## src/rtl/wam_pkg.sv

```systemverilog
// Shared types and segment patterns for the whack-a-mole display driver.
// Segment patterns are active-low {g,f,e,d,c,b,a}.
package wam_pkg;

    typedef enum logic {
        ST_SCAN  = 1'b0,
        ST_BLANK = 1'b1
    } wam_state_e;

    localparam logic [6:0] SEG_0     = 7'b1000000;
    localparam logic [6:0] SEG_1     = 7'b1111001;
    localparam logic [6:0] SEG_2     = 7'b0100100;
    localparam logic [6:0] SEG_3     = 7'b0110000;
    localparam logic [6:0] SEG_4     = 7'b0011001;
    localparam logic [6:0] SEG_5     = 7'b0010010;
    localparam logic [6:0] SEG_6     = 7'b0000010;
    localparam logic [6:0] SEG_7     = 7'b1111000;
    localparam logic [6:0] SEG_8     = 7'b0000000;
    localparam logic [6:0] SEG_9     = 7'b0010000;
    localparam logic [6:0] SEG_DASH  = 7'b0111111;
    localparam logic [6:0] SEG_P     = 7'b0001100;
    localparam logic [6:0] SEG_BLANK = 7'b1111111;

endpackage

```

## src/rtl/wam_disp_if.sv

```systemverilog
// Bundle between game core / board pins and the display driver.
// master = game side, slave = display driver.
interface wam_disp_if;
    logic [11:0] score;
    logic        pause;
    logic [7:0]  holes;
    logic [3:0]  an;
    logic [6:0]  seg;
    logic [7:0]  led;

    modport master (
        output score, pause, holes,
        input  an, seg, led
    );

    modport slave (
        input  score, pause, holes,
        output an, seg, led
    );
endinterface

```

## src/rtl/wam_bcd2seg.sv

```systemverilog
// BCD nibble to active-low seven-segment pattern.
// Non-decimal nibbles show a dash; blank overrides everything.
module wam_bcd2seg
    import wam_pkg::*;
(
    input  logic [3:0] nib,
    input  logic       blank,
    output logic [6:0] seg
);
    always_comb begin
        seg = SEG_DASH;
        if (blank) begin
            seg = SEG_BLANK;
        end else begin
            unique case (nib)
                4'd0:    seg = SEG_0;
                4'd1:    seg = SEG_1;
                4'd2:    seg = SEG_2;
                4'd3:    seg = SEG_3;
                4'd4:    seg = SEG_4;
                4'd5:    seg = SEG_5;
                4'd6:    seg = SEG_6;
                4'd7:    seg = SEG_7;
                4'd8:    seg = SEG_8;
                4'd9:    seg = SEG_9;
                default: seg = SEG_DASH;
            endcase
        end
    end
endmodule

```

## src/rtl/wam_disp.sv

```systemverilog
// Multiplexed 4-digit score display with ghost-blanking guard,
// pause blink indicator and hole LED mirror.
module wam_disp
    import wam_pkg::*;
#(
    parameter int SCAN_DIV  = 17,
    parameter int GUARD     = 4,
    parameter int BLINK_DIV = 24
) (
    input logic       clk,
    input logic       clr,
    wam_disp_if.slave bus
);
    localparam logic [3:0] G_LAST = 4'(GUARD - 1);

    wam_state_e           state, state_n;
    logic [SCAN_DIV-1:0]  pre, pre_n;
    logic [3:0]           grd, grd_n;
    logic [1:0]           idx, idx_n;
    logic                 latch;
    logic [11:0]          score_q;
    logic [BLINK_DIV-1:0] blink;

    logic [3:0] nib;
    logic       blk;
    logic [6:0] bcd_seg;
    logic [6:0] dig_seg;
    logic [3:0] an_n;
    logic [3:0] an_q;
    logic [6:0] seg_q;
    logic [7:0] led_q;

    always_ff @(posedge clk or posedge clr) begin
        if (clr) begin
            state   <= ST_SCAN;
            pre     <= '0;
            grd     <= '0;
            idx     <= '0;
            score_q <= '0;
            blink   <= '0;
        end else begin
            state <= state_n;
            pre   <= pre_n;
            grd   <= grd_n;
            idx   <= idx_n;
            blink <= blink + 1'b1;
            if (latch) score_q <= bus.score;
        end
    end

    always_comb begin
        state_n = state;
        pre_n   = pre;
        grd_n   = grd;
        idx_n   = idx;
        latch   = 1'b0;
        unique case (state)
            ST_SCAN: begin
                pre_n = pre + 1'b1;
                if (pre == '1) begin
                    pre_n   = '0;
                    state_n = ST_BLANK;
                end
            end
            ST_BLANK: begin
                grd_n = grd + 1'b1;
                if (grd == G_LAST) begin
                    grd_n   = '0;
                    idx_n   = idx + 1'b1;
                    state_n = ST_SCAN;
                    // Frame boundary: take a fresh score so digits never tear.
                    latch   = (idx == 2'd3);
                end
            end
            default: ;
        endcase
    end

    always_comb begin
        nib = 4'd0;
        blk = 1'b1;
        unique case (idx)
            2'd0: begin
                nib = score_q[3:0];
                blk = 1'b0;
            end
            2'd1: begin
                nib = score_q[7:4];
                blk = (score_q[11:8] == 4'd0)
                   && (score_q[7:4] == 4'd0);
            end
            2'd2: begin
                nib = score_q[11:8];
                blk = (score_q[11:8] == 4'd0);
            end
            2'd3: begin
                nib = 4'd0;
                blk = 1'b1;
            end
            default: ;
        endcase
    end

    wam_bcd2seg u_bcd (
        .nib   (nib),
        .blank (blk),
        .seg   (bcd_seg)
    );

    always_comb begin
        dig_seg = bcd_seg;
        if (idx == 2'd3 && bus.pause) dig_seg = SEG_P;
        an_n = 4'hF;
        if (state == ST_SCAN) an_n = ~(4'b0001 << idx);
        if (bus.pause && blink[BLINK_DIV-1]) an_n = 4'hF;
    end

    always_ff @(posedge clk or posedge clr) begin
        if (clr) begin
            an_q  <= 4'hF;
            seg_q <= 7'h7F;
            led_q <= 8'h00;
        end else begin
            an_q  <= an_n;
            if (state == ST_SCAN) seg_q <= dig_seg;
            led_q <= bus.pause ? 8'h00 : bus.holes;
        end
    end

    assign bus.an  = an_q;
    assign bus.seg = seg_q;
    assign bus.led = led_q;
endmodule

```

## src/flat_wrapper.sv

```systemverilog
// flat-port wrapper written by rule: the top's interface ports become plain ports
module wam_disp_flat import wam_pkg::*;
#(
    parameter int SCAN_DIV  = 17,
    parameter int GUARD     = 4,
    parameter int BLINK_DIV = 24
)
  (clk, clr, bus_score, bus_pause, bus_holes, bus_an, bus_seg, bus_led);
  wam_disp_if bus_i ();
  input logic clk;
  input logic clr;
  input wire logic [$bits(bus_i.score)-1:0] bus_score;
  input wire logic [$bits(bus_i.pause)-1:0] bus_pause;
  input wire logic [$bits(bus_i.holes)-1:0] bus_holes;
  output wire logic [$bits(bus_i.an)-1:0] bus_an;
  output wire logic [$bits(bus_i.seg)-1:0] bus_seg;
  output wire logic [$bits(bus_i.led)-1:0] bus_led;
  assign bus_i.score = bus_score;
  assign bus_i.pause = bus_pause;
  assign bus_i.holes = bus_holes;
  assign bus_an = bus_i.an;
  assign bus_seg = bus_i.seg;
  assign bus_led = bus_i.led;
  wam_disp #(.SCAN_DIV(SCAN_DIV), .GUARD(GUARD), .BLINK_DIV(BLINK_DIV)) u_core (.clk(clk), .clr(clr), .bus(bus_i));
endmodule
```

## config.mk

```make
export PLATFORM = asap7
export DESIGN_NAME = wam_disp_flat
export DESIGN_NICKNAME = d
export VERILOG_FILES = /design/src/rtl/wam_pkg.sv /design/src/rtl/wam_disp_if.sv /design/src/rtl/wam_bcd2seg.sv /design/src/rtl/wam_disp.sv /design/src/flat_wrapper.sv
export SDC_FILE = /design/constraint.sdc
export NUM_CORES = 1
export LEC_CHECK = 0
export BUFFER_PORTS_ARGS = -buffer_cell BUFx4_ASAP7_75t_R
export CAP_MARGIN = 0
export CORE_ASPECT_RATIO = 0.7
export CORE_MARGIN = 1
export CORE_UTILIZATION = 55
export CORNER = BC
export CTS_BUF_LIST = BUFx2_ASAP7_75t_R
export DETAILED_ROUTE_END_ITERATION = 8
export PLACE_DENSITY = 0.78
export SYNTH_ARGS = -nofsm -noshare
export SYNTH_HDL_FRONTEND = slang
export SYNTH_SLANG_ARGS = --single-unit
```

## constraint.sdc

```tcl
# times in ps, capacitances in fF
create_clock -name clk -period 260 [get_ports clk]
set_input_delay 0 -clock clk [delete_from_list [all_inputs] [get_ports clk]]
set_output_delay 0 -clock clk [all_outputs]
set_load 5 [all_outputs]
```

==> results of run 1 <==
metal layers:
| layer | wire length (µm) | GRT usage [%] | up-vias |
|---|---|---|---|
| M7 | 0 | 0 | - |
| M4 | 101 | 3.615 | 27 |
| M2 | 329 | 18.59 | 1934 |
| M1 | - | - | 1330 |
| M3 | 470 | 18.35 | 230 |
| M5 | 25 | 2.559 | 0 |
| M6 | 0 | 0 | 0 |
state kept, by name, indices dropped and copies added, names as in the netlist:
name,flops
u_core.blink,24
u_core.bus.an,4
u_core.score_q,12
u_core.state,1
u_core.grd,4
u_core.pre,17
u_core.bus.seg,7
u_core.bus.led,8
u_core.idx,2
worst min-delay path, stage by stage:
cell and delay [ps]:
BUFx2 10, BUFx4 17, BUFx2 13, OA21x2 16, BUFx2 12
worst paths after layout:
kind,start,endpoint,slack [ps],depth (start not counted)
worst min-delay path,bus_score[2],u_core.score_q[2],4,5
min in group asynchronous,clr,u_core.bus.an[3],6,5
worst max register to register,u_core.blink[5],u_core.blink[23],11,6
max in group asynchronous,clr,u_core.blink[9],190,6
worst min register to register,u_core.bus.seg[2],u_core.bus.seg[2],39,1
worst max-delay path,u_core.blink[5],u_core.blink[23],11,6
power by group through the flow:
stage | Sequential, mW | Combinational (mW) | Clock, mW
after floorplan | 0.284 | 0.0262 | 0
after global placement | 0.283 | 0.0454 | 0
after detailed placement | 0.283 | 0.0455 | 0
after CTS | 0.274 | 0.0623 | 0.214
after global routing | 0.274 | 0.0698 | 0.228
final | 0.274 | 0.0660 | 0.211
through the flow:
stage          instance area (µm²)  cells
2_1_floorplan                56.00    384
3_3_place_gp                 62.30    487
3_5_place_dp                 62.30    487
4_1_cts                      68.03    566
5_1_grt                      68.39    571
6_report                     68.39    571
logic make-up (layout without fill, tap and decap cells):
group,Yosys count,count (layout),synth area share (%)
and+or+nand+nor,104,104,18.02
DFF,79,79,56.94
AOI/OAI and AO/OA,47,47,10.34
buffers and inverters,39,166,3.687
xor gates and xnor gates,35,35,10.67
adders and majority gates,1,1,0.2495
other,1,79,0.08317
cell usage after synthesis, types with 2 or more instances:
cell / instances
INVx1: 31
NAND2x1: 20
DFFASRHQNx1: 79
OR2x2: 11
BUFx2: 8
AO22x1: 5
AND2x2: 23
OR3x1: 25
OAI21x1: 16
OR5x1: 3
NOR2x1: 5
XOR2x2: 30
OR4x1: 8
OA211x2: 3
OA21x2: 13
AND3x1: 3
AO21x1: 5
XNOR2x2: 5
AND4x1: 2
cell type report:
cell class	count	area share [%]
sequential	79	43.79
multi-input combinational	187	30.21
timing repair buffer	120	14.84
tie	79	5.052
tap	60	2.558
inverter	31	2.004
clock buffer	10	1.066
clock inverter	5	0.4903
==> flow_summary_export.csv, run 1 <==
group,metric,value,unit
detailed_routing,wirelength,927,µm
sta,fin_crit_sh,95.88,%
placed_design,io_buffers,41,
power_and_ir_drop,swShare,33.96,%
final_layout,final_core_util,72.73,%
detailed_routing,drc,0,
sta,fin_crit,249.3,ps
sta,timing.final.ws_setup,10.72,ps
final_layout,drive_above_1_share,44.03,%
synthesis,yosysTopAreaCell,"DFFASRHQNx1",
clocking,clkTransAtPathRegs,30,ps
power_and_ir_drop,switching_power,0.1873,mW
clocking,cts_setup_buffers,0,
critical_path,arrival,284,ps
placed_design,place_ws,16.40,ps
power_and_ir_drop,p_per_area,8062,nW/µm²
final_layout,multi_input_area,20.66,µm²
final_layout,area_delta_synth_final,30.05,%
critical_path,worst_ep_required_time,295,ps
critical_path,critPathKind,"reg2reg",
die,ios,42,
synthesis,ys_seq_area_share,56.94,%
power_and_ir_drop,ir_drop,3.140,mV
synthesis,netlist_instances,306,
die,die_area,139.3,µm²
synthesis,synth_warnings,1,
synthesis,avgSynthCellArea,0.1719,µm²
power_and_ir_drop,combPwrFrac,12.0,%
sta,hold_ws,4.337,ps
critical_path,worstPathMaxFanout,5,
global_routing,grt_pass1_vias,3336,
critical_path,end_kind,"flip-flop",
power_and_ir_drop,power_frac_seq,49.7,%
die,chipHeight,10.18,µm
clocking,h-tree-depth,3,
clocking,clkSinkCount,79,
final_layout,fillers,444,
die,dieWidth,13.69,µm
sta,tightest_slew,91.41,ps
critical_path,crit_path_cell_trace,"OR4x1, OR5x1, OR3x2, OR3x1, OR3x1, XOR2x2",
sta,setup_viol,0,
sta,skew,5.066,ps
detailed_routing,drt-pass1-iter-count,4,
final_layout,final_cell_mix,"BUFx2 (79), DFFASRHQNx1 (79), TIEHIx1 (79), BUFx4 (41)",
synthesis,ys.flop_type,"DFFASRHQNx1",
global_routing,grtUsageTotal,8.790,%
clocking,insertion_delay,48,ps
sta,rsz0062_at_grt,"false",
critical_path,cp_slowest_cell,"DFFASRHQNx1",
critical_path,cp_common_cell,"OR3x1",
clocking,cts_buffer_depth,2,
synthesis,ys_ff_latch,79,
detailed_routing,wl_per_cell,1.623,µm
final_layout,fin_nets,530,
detailed_routing,ant_nets,0,
power_and_ir_drop,p_int,0.3641,mW
sta,fmax,4012,MHz
die,rows,30,
sta,final-hold-violation-count,0,
die,core,94.04,µm²
synthesis,async_reset_ff_share,100.0,%
synthesis,ys_types,30,
hold_path,hold_class,"in2reg",
detailed_routing,vias,3521,
die,initial_utilization,55.92,%
synthesis,synth_area_leaders,"DFFASRHQNx1 (57%), XOR2x2 (9.1%), OR3x1 (4.2%)",
placed_design,dp_hpwl,583.7,µm
flow_run,drv_cap,0,
clocking,cts_root_buf,"BUFx2",
critical_path,cp_top_family,"simple AND/OR/NAND/NOR gates",
clocking,cts_tree,"built",
power_and_ir_drop,total_power,0.5514,mW
detailed_routing,vias_per_cell,6.166,
global_routing,grt_overflow,0,
clocking,post_cts_resized,0,
sta,fin_setup_tns,0,ps
placed_design,globalplace.congestion,0.5195,
run_status,status,"complete, no violations",
critical_path,crit_path_max_incr_delay,52,ps
sta,slew_headroom,71.43,%
detailed_routing,drt_iter0_markers,63,
final_layout,antenna_cells,0,
power_and_ir_drop,power.leakage,35.00,nW
power_and_ir_drop,clockPowerShare,38.3,%
sta,slew_violations,0,
global_routing,grt_pass1_wl,1.548,mm
critical_path,crit_buf_inv,0,
critical_path,cp-start-kind,"flip-flop",
global_routing,grt_max_degree,56,
clocking,numCtsBuffers,9,
synthesis,syn_area,52.59,µm²
final_layout,register_area,29.95,µm²
synthesis,synth_top_area_share,56.94,%
clocking,cts_hold_buf,64,
No activity file was read; power rests on OpenSTA's default activity.
==> inputs of run 2 (changes only) <==
- SLEW_MARGIN: not set -> 20
- SYNTH_HIERARCHICAL: not set -> 1
- SYNTH_MINIMUM_KEEP_SIZE: not set -> 0
==> flow_summary_export.csv, run 2 <==
group,metric,value,unit
critical_path,r2r_cells,5,
detailed_routing,drt-pass1-iter-count,2,
detailed_routing,vias_per_cell,6.231,
sta,fin_setup_tns,0,ps
sta,final-hold-violation-count,0,
synthesis,netlist_instances,318,
synthesis,yosys.area_share.simple,17.12,%
clocking,cts_buffer_depth,2,
sta,tightest_slew,158.8,ps
hold_path,holdPathStages,5,
synthesis,synth_top_area_share,55.38,%
critical_path,arrival,278,ps
global_routing,grt_overflow,0,
synthesis,synth_warnings,34,
die,dieWidth,13.85,µm
synthesis,async_reset_ff_share,100.0,%
die,die_area,142.6,µm²
global_routing,grt_pass1_wl,1.536,mm
clocking,cts_root_buf,"BUFx2",
global_routing,grt_max_degree,46,
sta,rsz0062_at_grt,"false",
synthesis,syn_area,54.08,µm²
power_and_ir_drop,ir_drop,2.843,mV
detailed_routing,drt_iter0_markers,96,
synthesis,yosysTopAreaCell,"DFFASRHQNx1",
flow_run,drv_cap,0,
hold_path,hold_class,"in2reg",
hold_path,hold_path_end,"u_core/bus.seg[3]",
synthesis,synth_comb_area_leader,"simple AND/OR/NAND/NOR gates",
clocking,h-tree-depth,3,
sta,slew_violations,0,
synthesis,synth_commonest_cells,"DFFASRHQNx1 (79), INVx1 (29), XOR2x2 (27)",
placed_design,globalplace.congestion,0.5113,
critical_path,reg2reg_slack,17,ps
power_and_ir_drop,total_power,0.5689,mW
final_layout,biggestRegsByFlops,"u_core/blink: 24 flops, u_core/pre: 17 flops, u_core/score_q: 12 flops",
final_layout,regMostFlops,"u_core/blink",
detailed_routing,wl_m4,81,µm
die,ios,42,
sta,skew,5.073,ps
final_layout,final_cell_mix,"BUFx2 (82), DFFASRHQNx1 (79), TIEHIx1 (79), BUFx4 (41), INVx1 (28)",
final_layout,layout_commonest_cell,"BUFx2",
synthesis,synth-xor-area-share,10.08,%
clocking,cts_setup_buffers,0,
detailed_routing,wirelength,922,µm
power_and_ir_drop,power.leakage,35.34,nW
critical_path,critPathKind,"reg2reg",
clocking,cts_hold_buf,69,
detailed_routing,wl_per_cell,1.592,µm
clocking,post_cts_resized,0,
sta,timing.final.ws_setup,17.04,ps
final_layout,fillers,411,
synthesis,ys_ff_latch,79,
die,rows,30,
run_status,status,"complete, no violations",
critical_path,end_kind,"flip-flop",
hold_path,hp-start,"bus_pause",
final_layout,register_area,29.95,µm²
synthesis,ys_seq_area_share,55.38,%
sta,fmax,4116,MHz
placed_design,place_ws,24.87,ps
critical_path,r2r-start,"u_core/blink[1]",
synthesis,yosysMostFrequentCell,"DFFASRHQNx1",
sta,slew_headroom,50.37,%
die,chipHeight,10.30,µm
final_layout,fin_nets,537,
clocking,cts_tree,"built",
clocking,clkTransAtPathRegs,31,ps
final_layout,antenna_cells,0,
placed_design,io_buffers,41,
detailed_routing,ant_nets,0,
clocking,numCtsBuffers,9,
critical_path,worstPathMaxFanout,9,
power_and_ir_drop,p_per_area,8206,nW/µm²
detailed_routing,vias,3608,
critical_path,worst_ep_required_time,295,ps
final_layout,largest_reg_flops,24,
sta,fin_crit_sh,93.45,%
die,initial_utilization,56.71,%
synthesis,ys_types,30,
critical_path,cp-start-kind,"flip-flop",
detailed_routing,top_layer,"M5",
synthesis,avgSynthCellArea,0.1701,µm²
sta,setup_viol,0,
synthesis,synth_adder_area_share,0,%
clocking,clkSinkCount,79,
detailed_routing,wl_m3,461,µm
final_layout,drive_above_1_share,42.20,%
die,core,95.35,µm²
detailed_routing,drc,0,
synthesis,synth-compound-area-share,12.32,%
final_layout,area_delta_synth_final,28.20,%
synthesis,synth_area_leaders,"DFFASRHQNx1 (55%), XOR2x2 (8.0%), OAI21x1 (4.3%)",
placed_design,dp_hpwl,620.6,µm
final_layout,multi_input_area,21.37,µm²
synthesis,ys.flop_type,"DFFASRHQNx1",
critical_path,reg2reg_to,"u_core/blink[21]",
sta,fin_crit,243.0,ps
global_routing,grt_pass1_vias,3378,
global_routing,grtUsageTotal,8.247,%
detailed_routing,wl_m2,354,µm
clocking,insertion_delay,49,ps
[run 2: changes by cell type in the layout (fill, tap and decap cells not counted), sizes merged, moves of 2 or more]
| cell | delta |
|---|---|
| AO21 | +12 |
| OR2 | -5 |
| OR4 | +5 |
| OAI21 | +4 |
| OR3 | -4 |
| OR5 | +4 |
| NAND2 | -3 |
| OA211 | -3 |
| XOR2 | -3 |
| AND3 | -2 |
| AOI22 | +2 |
| BUF | +2 |
| XNOR2 | +2 |
[run 2: metal layers]
layer / global-route usage [%] / vias to the layer above
M5: 2.428 / 0
M2: 18.95 / 2032
M6: 0 / 0
M7: 0 / -
M1: - / 1374
M3: 16.06 / 175
M4: 3.182 / 27
[run 2: kinds of logic after synthesis]
group                     after synthesis
buffers and inverters                  45
DFF                                    79
xor gates and xnor gates               34
other                                   1
and+or+nand+nor                        98
AOI/OAI and AO/OA                      61
[run 2: worst max-delay path by stage]
| stage | startpoint | to | cells after the start |
|---|---|---|---|
| after floorplan | u_core/blink[0] | u_core/blink[21] | 6 |
| after global placement | u_core/blink[1] | u_core/blink[21] | 5 |
| after detailed placement | u_core/blink[1] | u_core/blink[21] | 5 |
| after CTS | u_core/blink[1] | u_core/blink[21] | 5 |
| after global routing | u_core/blink[1] | u_core/blink[21] | 5 |
| final | u_core/blink[1] | u_core/blink[21] | 5 |
[run 2: through the flow]
stage | cell area (µm²) | hold slack (ps) | util [%] | instances
global route | 69.33 | 1.197 | 72.71 | 579
global placement | 62.90 | 18.93 | 65.96 | 491
detailed placement | 62.90 | 18.99 | 65.96 | 491
floorplan | 57.49 | 1.479 | - | 396
finish | 69.33 | 4.042 | 72.71 | 579
CTS | 69.11 | 0.5643 | 72.48 | 576
[run 2: area by class of cell]
type                       instances  share of cell area [%]
multi-input combinational        193                   30.83
clock buffer                      10                   1.052
inverter                          30                   1.935
sequential                        79                   43.20
clock inverter                     6                  0.6519
tie                               79                   4.984
timing repair buffer             122                   14.83
tap                               60                   2.524
[run 2: report_power, final]
| group | switching [mW] | internal [mW] | total, mW | leakage, nW |
|---|---|---|---|---|
| Sequential | 0.000805 | 0.273 | 0.274 | 8.27 |
| Clock | 0.164 | 0.0639 | 0.228 | 0.745 |
| Combinational | 0.0341 | 0.0325 | 0.0667 | 26.3 |
[run 2: critical path: stages, from the launching register on]
cell	delay (ps)
DFFASRHQNx1	56
OR4x1	32
OR5x2	40
OR3x1	41
OR4x1	33
XOR2x2	25
==> inputs of run 3 (changes only) <==
- CORE_UTILIZATION: 55 -> 59
- PLACE_DENSITY: 0.78 -> 0.79
- clock period: 260 -> 290 ps (I/O delays scaled with it)
==> flow_summary_export.csv, run 3 (synthesis gave the netlist of run 2 again) <==
group,metric,value,unit
sta,fin_crit_sh,92.61,%
final_layout,largest_reg_flops,24,
detailed_routing,wl_m2,334,µm
clocking,clkTransAtPathRegs,30,ps
critical_path,cp_common_cell,"OR4x1",
clocking,cts_buffer_depth,2,
placed_design,io_buffers,41,
sta,final-hold-violation-count,0,
final_layout,biggestRegsByFlops,"u_core/blink: 24 flops, u_core/pre: 17 flops, u_core/score_q: 12 flops",
critical_path,cp-start-kind,"flip-flop",
critical_path,arrival,304,ps
final_layout,fin_nets,532,
power_and_ir_drop,power.leakage,34.50,nW
critical_path,cp_top_family,"simple AND/OR/NAND/NOR gates",
sta,rsz0062_at_grt,"false",
die,ios,42,
die,die_area,134.5,µm²
global_routing,grt_pass1_vias,3354,
detailed_routing,drt_iter0_markers,101,
power_and_ir_drop,switching_power,0.1784,mW
critical_path,r2r_cells,5,
clocking,h-tree-depth,3,
critical_path,worst_ep_required_time,326,ps
final_layout,fillers,412,
critical_path,end_kind,"flip-flop",
final_layout,antenna_cells,0,
final_layout,drive_above_1_share,41.63,%
critical_path,reg2reg_slack,21,ps
sta,fmax,3723,MHz
detailed_routing,vias,3632,
critical_path,cp_slowest_cell,"DFFASRHQNx1",
die,initial_utilization,60.61,%
critical_path,crit_path_cell_trace,"OR4x1, OR5x2, OR3x1, OR4x1, XOR2x2",
critical_path,critPathKind,"reg2reg",
power_and_ir_drop,total_power,0.5062,mW
clocking,post_cts_resized,0,
detailed_routing,vias_per_cell,6.350,
die,core,89.22,µm²
detailed_routing,drc,0,
global_routing,grt_pass1_wl,1.531,mm
detailed_routing,wl_m4,99,µm
sta,fin_setup_tns,0,ps
detailed_routing,ant_nets,0,
global_routing,grt_overflow,0,
power_and_ir_drop,ir_drop,2.135,mV
clocking,insertion_delay,48,ps
clocking,numCtsBuffers,9,
clocking,clkSinkCount,79,
run_status,status,"complete, no violations",
placed_design,globalplace.congestion,0.5149,
hold_path,hold_class,"in2async",
sta,setup_viol,0,
power_and_ir_drop,power_frac_seq,48.6,%
final_layout,layout_commonest_cell,"BUFx2",
sta,hold_ws,0.1965,ps
detailed_routing,drt-pass1-iter-count,3,
final_layout,area_delta_synth_final,27.18,%
power_and_ir_drop,swShare,35.25,%
power_and_ir_drop,p_per_area,7361,nW/µm²
final_layout,final_cell_mix,"BUFx2 (83), DFFASRHQNx1 (79), TIEHIx1 (79), BUFx4 (41), INVx1 (28)",
power_and_ir_drop,p_int,0.3278,mW
sta,skew,4.843,ps
critical_path,crit_path_max_incr_delay,58,ps
power_and_ir_drop,clockPowerShare,39.5,%
clocking,cts_root_buf,"BUFx2",
final_layout,final_core_util,77.09,%
global_routing,grt_max_degree,46,
sta,tightest_slew,138.7,ps
critical_path,r2r-start,"u_core/blink[0]",
detailed_routing,wl_per_cell,1.619,µm
detailed_routing,wirelength,926,µm
placed_design,dp_hpwl,592,µm
sta,slew_headroom,56.64,%
critical_path,worstPathMaxFanout,9,
die,rows,29,
critical_path,reg2reg_to,"u_core/blink[21]",
sta,slew_violations,0,
sta,fin_crit,268.6,ps
detailed_routing,wl_m3,469,µm
final_layout,regMostFlops,"u_core/blink",
critical_path,crit_buf_inv,0,
power_and_ir_drop,combPwrFrac,11.9,%
die,chipHeight,10.01,µm
die,dieWidth,13.44,µm
global_routing,grtUsageTotal,8.888,%
clocking,cts_tree,"built",
flow_run,drv_cap,0,
[run 3: area by class of cell]
cell class	count	area (µm²)	area share [%]
inverters	30	1.341	1.950
tie cells	79	3.455	5.024
repair buffers	117	9.812	14.27
multi-input cells	193	21.37	31.08
clock inverters	7	0.4957	0.7208
clock buffers	9	0.6561	0.9540
flip-flops and latches	79	29.95	43.54
well taps	58	1.691	2.459
[run 3: through the flow]
step	setup WS [ps]	std cells	area [µm²]
after floorplan	44.34	396	57.49
after global placement	31.95	482	62.23
after detailed placement	28.87	482	62.23
after CTS	23.76	564	68.19
after global routing	14.25	572	68.77
final	21.42	572	68.77
[run 3: what timing repair did]
action | CTS | global route
hold buffers | 66 | 8
setup buffers | 0 | 0
hold endpoints to repair | 59 | 8
[run 3: per-layer routing]
layer | track usage [%] | vias to the layer above | part of all wire (%)
M1 | - | 1364 | -
M2 | 20.44 | 1999 | 36
M3 | 17.49 | 235 | 51
M4 | 3.235 | 34 | 11
M5 | 2.548 | 0 | 2.5
M6 | 0 | 0 | 0
M7 | 0 | - | 0
[run 3: worst max-delay path by stage]
stage,cells past startpoint,slack (ps),endpoint,from
6_report,5,21,u_core/blink[21],u_core/blink[0]
5_1_grt,5,14,u_core/blink[21],u_core/blink[0]
4_1_cts,5,24,u_core/blink[23],u_core/blink[0]
3_5_place_dp,5,29,u_core/blink[21],u_core/blink[0]
3_3_place_gp,5,32,u_core/blink[21],u_core/blink[0]
2_1_floorplan,6,44,u_core/blink[21],u_core/blink[0]
[run 3: power groups by stage]
stage                     clock, mW  combinational [mW]  sequential (mW)
after global placement            0              0.0405            0.254
after floorplan                   0              0.0234            0.254
after CTS                     0.203              0.0565            0.246
after global routing          0.214              0.0636            0.246
after detailed placement          0              0.0408            0.254
final                         0.200              0.0603            0.246
[run 3: worst min-delay path: cells and delay by family]
family	cells	cell delay, ps
buffers and inverters	4	78
